<file path="config.mk">
export PLATFORM = ihp-sg13g2
export DESIGN_NAME = array_pop_engine
export DESIGN_NICKNAME = d
export VERILOG_FILES = /design/src/rtl/array_pop_engine.sv
export SDC_FILE = /design/constraint.sdc
export NUM_CORES = 1
export LEC_CHECK = 0
export ABC_AREA = 1
export BUFFER_PORTS_ARGS = -buffer_cell sg13g2_buf_2
export CAP_MARGIN = 25
export CORE_MARGIN = 22
export CORE_UTILIZATION = 54
export DETAILED_ROUTE_END_ITERATION = 8
export PLACE_DENSITY_LB_ADDON = 0.1
export SKIP_LAST_GASP = 1
export SLEW_MARGIN = 10
export SYNTH_ARGS = -nofsm -noshare
export SYNTH_HDL_FRONTEND = slang
export SYNTH_SLANG_ARGS = --single-unit
</file>
<file path="constraint.sdc">
create_clock -name clock -period 2.6 [get_ports clock]
set_input_delay 0.26 -clock clock [delete_from_list [all_inputs] [get_ports clock]]
set_output_delay 0.26 -clock clock [all_outputs]
set_load 0.05 [all_outputs]
</file>
<file path="src/rtl/array_pop_engine.sv">
// Per-array LIFO heap store: push appends, pop returns the last element through a
// response handshake. Optional index checking is enabled by ARRAY_POP_BOUNDS_CHECK_EN.
module array_pop_engine #(
   parameter int MemoryElementWidth = 12,
   parameter int NArea              = 8,
   parameter int NArrays            = 4,
   localparam int AW                = (NArrays > 1) ? $clog2(NArrays) : 1
) (
   input  logic                          clock,
   input  logic                          reset_n,
   input  logic                          push_valid,
   input  logic [AW-1:0]                 push_array,
   input  logic [MemoryElementWidth-1:0] push_data,
   output logic                          push_ready,
   input  logic                          pop_valid,
   input  logic [AW-1:0]                 pop_array,
   output logic                          pop_ready,
   output logic                          rsp_valid,
   output logic [MemoryElementWidth-1:0] rsp_data,
   output logic                          rsp_empty,
   input  logic                          rsp_ready,
   input  logic [AW-1:0]                 size_array,
   output logic [MemoryElementWidth-1:0] size,
   output logic                          push_overflow
);

   localparam int SW    = $clog2(NArea + 1);
   localparam int Depth = NArrays * NArea;
   localparam int HAW   = (Depth > 1) ? $clog2(Depth) : 1;

   localparam logic [1:0] ST_IDLE = 2'd0;
   localparam logic [1:0] ST_READ = 2'd1;
   localparam logic [1:0] ST_RESP = 2'd2;

   logic [1:0]                    state_q, state_d;
   logic [MemoryElementWidth-1:0] rsp_data_q, rsp_data_d;
   logic                          rsp_empty_q, rsp_empty_d;
   logic                          overflow_q, overflow_d;
   logic [SW-1:0]                 size_q [NArrays];
   logic [MemoryElementWidth-1:0] heap_q [Depth];
   logic [MemoryElementWidth-1:0] rd_data_q;

   logic                          push_fire, pop_fire;
   logic                          push_in_range, pop_in_range, size_in_range;
   logic [SW-1:0]                 push_size, pop_size;
   logic                          push_full, pop_empty, pop_empty_eff;
   logic [HAW-1:0]                wr_addr, rd_addr;
   logic [NArrays-1:0]            inc_vec, dec_vec;

`ifdef ARRAY_POP_BOUNDS_CHECK_EN
   assign push_in_range = (int'(push_array) < NArrays);
   assign pop_in_range  = (int'(pop_array) < NArrays);
   assign size_in_range = (int'(size_array) < NArrays);
`else
   assign push_in_range = 1'b1;
   assign pop_in_range  = 1'b1;
   assign size_in_range = 1'b1;
`endif

   assign push_ready = (state_q == ST_IDLE);
   assign pop_ready  = (state_q == ST_IDLE) && !push_valid;
   assign push_fire  = push_valid && push_ready;
   assign pop_fire   = pop_valid && pop_ready;

   assign push_size     = push_in_range ? size_q[push_array] : '0;
   assign pop_size      = pop_in_range ? size_q[pop_array] : '0;
   assign push_full     = (push_size == SW'(NArea));
   assign pop_empty     = (pop_size == '0);
   assign pop_empty_eff = pop_empty || !pop_in_range;

   assign wr_addr = HAW'(int'(push_array) * NArea + int'(push_size));
   assign rd_addr = HAW'(int'(pop_array) * NArea + int'(pop_size) - 1);

   // Heap is plain block RAM: no reset, registered read consumed in READ.
   always_ff @(posedge clock) begin
      if (push_fire && push_in_range && !push_full) begin
         heap_q[wr_addr] <= push_data;
      end
      if (pop_fire && !pop_empty_eff) begin
         rd_data_q <= heap_q[rd_addr];
      end
   end

   genvar gi;
   generate
      for (gi = 0; gi < NArrays; gi++) begin : g_size_ctl
         assign inc_vec[gi] = push_fire && push_in_range && !push_full &&
                              (push_array == AW'(gi));
         assign dec_vec[gi] = pop_fire && pop_in_range && !pop_empty &&
                              (pop_array == AW'(gi));
      end
   endgenerate

   // Push and pop never fire together, so inc and dec are mutually exclusive.
   always_ff @(posedge clock or negedge reset_n) begin
      if (!reset_n) begin
         for (int i = 0; i < NArrays; i++) size_q[i] <= '0;
      end else begin
         for (int i = 0; i < NArrays; i++) begin
            if (inc_vec[i])      size_q[i] <= size_q[i] + 1'b1;
            else if (dec_vec[i]) size_q[i] <= size_q[i] - 1'b1;
         end
      end
   end

   always_comb begin
      state_d     = state_q;
      rsp_data_d  = rsp_data_q;
      rsp_empty_d = rsp_empty_q;
      overflow_d  = overflow_q;
      if (push_fire && (!push_in_range || push_full)) overflow_d = 1'b1;
      case (state_q)
         ST_IDLE: begin
            if (pop_fire) begin
               if (pop_empty_eff) begin
                  rsp_empty_d = 1'b1;
                  rsp_data_d  = '0;
                  state_d     = ST_RESP;
               end else begin
                  state_d = ST_READ;
               end
            end
         end
         ST_READ: begin
            rsp_data_d  = rd_data_q;
            rsp_empty_d = 1'b0;
            state_d     = ST_RESP;
         end
         ST_RESP: begin
            if (rsp_ready) state_d = ST_IDLE;
         end
         default: state_d = ST_IDLE;
      endcase
   end

   always_ff @(posedge clock or negedge reset_n) begin
      if (!reset_n) begin
         state_q     <= ST_IDLE;
         rsp_data_q  <= '0;
         rsp_empty_q <= 1'b0;
         overflow_q  <= 1'b0;
      end else begin
         state_q     <= state_d;
         rsp_data_q  <= rsp_data_d;
         rsp_empty_q <= rsp_empty_d;
         overflow_q  <= overflow_d;
      end
   end

   assign rsp_valid     = (state_q == ST_RESP);
   assign rsp_data      = rsp_data_q;
   assign rsp_empty     = rsp_empty_q;
   assign push_overflow = overflow_q;
   assign size          = size_in_range ? MemoryElementWidth'(size_q[size_array]) : '0;

endmodule

</file>
### Word-level counts from Yosys, hierarchy flattened

Memory sizes are Yosys's and may differ from the RTL's. A register that Yosys moved wholly into a read port is not among the register bits.
Cells that the tools add are included.

| operators by class | value |
|---|---|
| $add $sub $neg | 11 |
| multiplexer cells | 29 |
| bitwise operators | 3 |
| reduce and logical (&&, ||, !) cells | 28 |
| equal/unequal tests | 12 |
| $lt $le $gt $ge | 3 |

Operator list:

| kind | count |
|---|---|
| $mux W4 | 14 |
| $bmux W4 S2 | 3 |
| $mux W12 | 2 |
| $pmux W12 S2 | 1 |
| $add A4 B1 Y4 const B | 4 |
| $sub A4 B1 Y4 const B | 4 |
| $logic_and A1 B1 Y1 | 14 |
| $add A5 B4 Y5 | 2 |
| $eq A2 B2 Y1 const B | 5 |
| $reduce_bool A2 Y1 | 5 |
| $ge A3 B3 Y1 const B | 3 |
| $not A2 Y3 | 3 |
| $eq A2 B1 Y1 const B | 3 |
| $logic_not A2 Y1 | 3 |
| $mux W2 | 3 |
| $ne A2 B1 Y1 const B | 3 |
| $pmux W2 S3 | 1 |
| $sub A5 B1 Y5 const B | 1 |
| $eq A4 B4 Y1 const B | 1 |
| $logic_not A4 Y1 | 1 |
| $mux W1 | 4 |
| $logic_not A1 Y1 | 3 |
| $reduce_and A3 Y1 | 1 |
| $pmux W1 S2 | 1 |
| $reduce_and A2 Y1 | 1 |

| storage, ports and cells | value |
|---|---|
| word-level logic and storage cells | 95 |
| memory bits (writable) | 384 |
| register bits after elaboration | 32 |
| memories kept | 1 |

Memories:

| name | words | bits a word | rd ports | clocked after Yosys merged registers in | wr ports | RTL line | text |
|---|---|---|---|---|---|---|---|
| heap_q | 32 | 12 | 1 | 1 | 1 | 40 | `logic [MemoryElementWidth-1:0] heap_q [Depth];` |

### Depth between registers and ports, before layout

| depth | value |
|---|---|
| word-level depth | 10 |
| mapped depth | 19 |
| depth with buffers taken out | 16 |

### Worst setup path after synthesis

OpenSTA, ideal clock, no wires.

| timing path | value |
|---|---|
| path kind | register to register |
| start | reg state_q[0] |
| end | reg size_q[11] (netlist bit) |
| slack | 0.966 ns |
| cell stages (with the launch flop) | 11 |
| required time | 2.477 ns |
| buffers on the path | 3 |
| period minus slack after synthesis | 1.634 ns |
| arrival time | 1.511 ns |
| setup time | 0.123 ns |
| cell sequence | dfrbpq_1 buf_2 nor3_1 nand2_1 nor2_2 buf_8 inv_4 o21ai_1 buf_2 nand2_1 xnor2_1 |

| between the ends | value |
|---|---|
| longest elaborated chain between the ends | 6 |

RTL lines:

| element | RTL line | text |
|---|---|---|
| start: declaration | 35 | `logic [1:0] state_q, state_d;` |
| start signal: assignment | 143 | `state_q <= state_d;` |
| $logic_not A2 Y1 | 61 | `assign pop_ready = (state_q == ST_IDLE) && !push_valid;` |
| $logic_and A1 B1 Y1 | 61 |  |
| via pop_ready | 17 | `output logic pop_ready,` |
| $logic_and A1 B1 Y1 | 63 | `assign pop_fire = pop_valid && pop_ready;` |
| $logic_and A1 B1 Y1 (2 in a row) | 89 | `assign dec_vec[gi] = pop_fire && pop_in_range && !pop_empty &&` |
| $reduce_bool A2 Y1 (no line) | n/a |  |
| end signal: indexed assignment | 100 | `if (inc_vec[i]) size_q[i] <= size_q[i] + 1'b1;` |
| end signal: indexed assignment | 101 | `else if (dec_vec[i]) size_q[i] <= size_q[i] - 1'b1;` |
| end: declaration | 39 | `logic [SW-1:0] size_q [NArrays];` |

The timed path passes the listed nets, and every way through them passes these cells.
A chain may end at the register's enable or synchronous reset.

### Final worst setup path

| timing path | value |
|---|---|
| start | reg size_q[0] (netlist bit) |
| end | reg rd_data_q[9] (read register of heap_q) |

| between the ends | value |
|---|---|
| longest elaborated chain between the ends | 6 |

RTL lines:

| element | RTL line | text |
|---|---|---|
| $bmux W4 S2 (*) | 66 | `assign pop_size = pop_in_range ? size_q[pop_array] : '0;` |
| $mux W4 (not written as such) (*) (2 in a row) | 66 |  |
| parallel branches: the longest is 3 deep, another holds $add A5 B4 Y5 | n/a |  |
| end: declaration | 41 | `logic [MemoryElementWidth-1:0] rd_data_q;` |

Mark *: on every way between the ends. The select of a mux whose other input is x is not followed.

==> flow_summary.yaml <==
floorplan:
  rows: 71
  io_pins: 52
  die_area_um2: 99700
  initial_core_util: 0.547
  die_h_um: 316
  core-area_um2: 72900
  n_tap_cell: 0
  die_w_um: 316
synthesis:
  yosysSeqAreaShare: 0.526
  synth-seq-cells: 428
  synth_area_per_cell_um2: 15.2
  yosys.cell_count.top_type: "nand2_1"
  synthCells: 2621
  synth.top_cell.area_share: 0.526
  ys.flop_type: "dfrbpq_1"
  synth.largest_area_cell: "dfrbpq_1"
  synth.area.top_cells: "dfrbpq_1 53%, nand2_1 12%, o21ai_1 9.4%, nor2_1 3.8%, a21oi_1 3.8%"
  yosysUniqueCellTypes: 29
  synth_warnings: 1
  synth_commonest_cells: "650 x nand2_1, 428 x dfrbpq_1, 413 x o21ai_1"
  synth_area_um2: 39900
detailed_routing:
  drc: 0
  routed_wl_mm: 91.7
  final_antenna_net_count: 0
  drt-wirelength-per-cell_um: 28.8
  vias_per_cell: 5.87
  via_count: 18700
  drt_iter0_drc: 1200
  firstDrtPassIters: 4
placed_design:
  port_buffers: 43
  place_hpwl_mm: 71.3
  dpl_worst_slack_ns: 0.147
  placedCellCount: 3117
  gp_congestion: 0.502
layout:
  diodes: 0
  drive_gt1_frac: 0.0657
  final_nets: 3205
  fin_cells: 3183
  area_delta_synth_final_pct: 13.2
worst_setup_path:
  critPathMaxStageDelay_ns: 0.24
  crit_path_cell_trace: "inv_1 -> o21ai_1 -> nor2_2 -> nand2_1 -> nor2_2 -> nand2_1 -> nand2_2 -> buf_1 -> buf_1 -> buf_1 -> nand3_1 -> nand3_1 -> nand3_1 -> nand2_1"
  crit_type: "register to register"
  cp_max_fo: 7
  end_kind: "register"
  slowest_stage: "nand2_1"
  critPathLaunchType: "register"
  cp_data_arrival_time_ns: 2.66
  critPathRequiredTime_ns: 2.84
clocking:
  cts_tree: "built"
  numCtsBuffers: 63
  cts_resized: 0
  clockBufferDepth: 3
  clock_sinks: 428
  cts_setup_buffers: 0
  htreeDepth: 3
  root_buffer: "buf_8"
  holdBufCountCts: 0
  clk_pin_slew_ns: 0.03
  clk_latency_ns: 0.35
sta:
  clock_skew_ns: 0.0131
  max_freq_mhz: 412
  rsz0062_at_grt: "false"
  relSlewSlack: 0.798
  finalCriticalPeriod_ns: 2.43
  tightest_slew_ns: 0.507
  fanout_violations: 0
  slew_viol_final: 0
  finalSetupTns_ns: 0
  min_period_over_period: 0.934
  finalHoldViolCount: 0
  setup_ws_ns: 0.172
  setup_viol: 0
grt:
  antenna_found_initial: 0
  grt_max_degree: 9
  track_usage: 0.120
  grt_pass1_wl_mm: 136
  grt_pass1_vias: 18500
  grt_remaining_overflow: 0
power:
  power_density_nw_per_um2: 580
  ir_worst_vdd_mv: 13.9
  p_leak_nw: 1960
run_status:
  status: "finished clean"
hold_path:
  hp-class: "primary input to register"
job:
  cap_viol_max_count: 0
## power by group
group	total [mW]	switching (mW)	internal, mW
sequential	13.7	1.01	12.7
combinational	7.15	4.73	2.42
clock	5.29	1.93	3.36
## cell type report
cell class / instances / area (um^2)
clock buffers: 65 / 2750
clock inverters: 1 / 10.9
fillers: 3873 / 27800
inverters: 163 / 942
multi-input cells: 1789 / 14900
flip-flops and latches: 428 / 21000
tie cells: 404 / 2930
repair buffers: 333 / 2630
## state kept, by name (all words and copies together), names as in the netlist
| name | flops |
|---|---|
| state_q | 2 |
| rsp_data | 12 |
| rd_data_q | 12 |
| heap_q | 384 |
| push_overflow | 1 |
| rsp_empty | 1 |
| size_q | 16 |
## stage by stage
stage	total power, mW	hold slack (ns)	cell area (um^2)	util
2_1_floorplan	18.5	0.265	42800	-
3_3_place_gp	20.6	0.275	42400	0.581
3_5_place_dp	20.8	0.280	42400	0.581
4_1_cts	26.0	0.0522	45200	0.619
5_1_grt	27.3	0.0534	45200	0.619
6_report	26.2	0.0953	45200	0.619
## layer usage
metal	up-vias	track usage	wire [um]
Metal1	9480	-	-
Metal2	8664	0.282	44500
Metal3	515	0.201	43000
Metal4	23	0.00423	4130
Metal5	-	0	139
## critical path: cells and delay by family, from the launching register on
kind	cells	cell delay [ns]
compound gates	1	0.12
buf+inv	4	0.71
flops	1	0.23
simple gates	9	1.26
## layout by cell type, fill, tap and decap left out
cell and count:
inv_1 149, buf_16 56, xnor2_1 14, buf_4 1
nor3_1 6, nor2_2 25, tiehi 396, a22oi_1 25
inv_2 6, tielo 8, o21ai_1 413, nand3b_1 1
nand2b_1 52, a21oi_2 3, nand3_1 163, xor2_1 1
inv_4 9, a21o_1 1, buf_8 13, nor2_1 209
buf_1 253, nor3_2 2, nor2b_1 34, nand2_1 650
nand4_1 5, dfrbpq_1 428, a21oi_1 166, buf_2 75
nand2_2 19
## cells by family (layout without fill, tap and decap cells)
logic type,after synthesis,in the layout,share of synthesized area
XOR/XNOR,15,15,0.00546
other,2,404,0.000364
buffers and inverters,402,562,0.100
flip-flops,428,428,0.526
AND/OR/NAND/NOR,1166,1166,0.229
AO/OA/AOI/OAI,608,608,0.140
## path summary, 6_finish.rpt
path / start / endpoint / slack, ns / cells past startpoint
min: push_data[1] / heap_q[21][1] / 0.1 / 3
min reg2reg: heap_q[20][11] / heap_q[20][11] / 0.29 / 2
min in group asynchronous: reset_n / size_q[3] / 0.12 / 1
max reg2reg: size_q[0] / rd_data_q[9] / 0.17 / 14
max: size_q[0] / rd_data_q[9] / 0.17 / 14
max in group asynchronous: reset_n / rsp_data[2] / 1.93 / 3
Note: power is estimated with default switching activity, not from simulation.
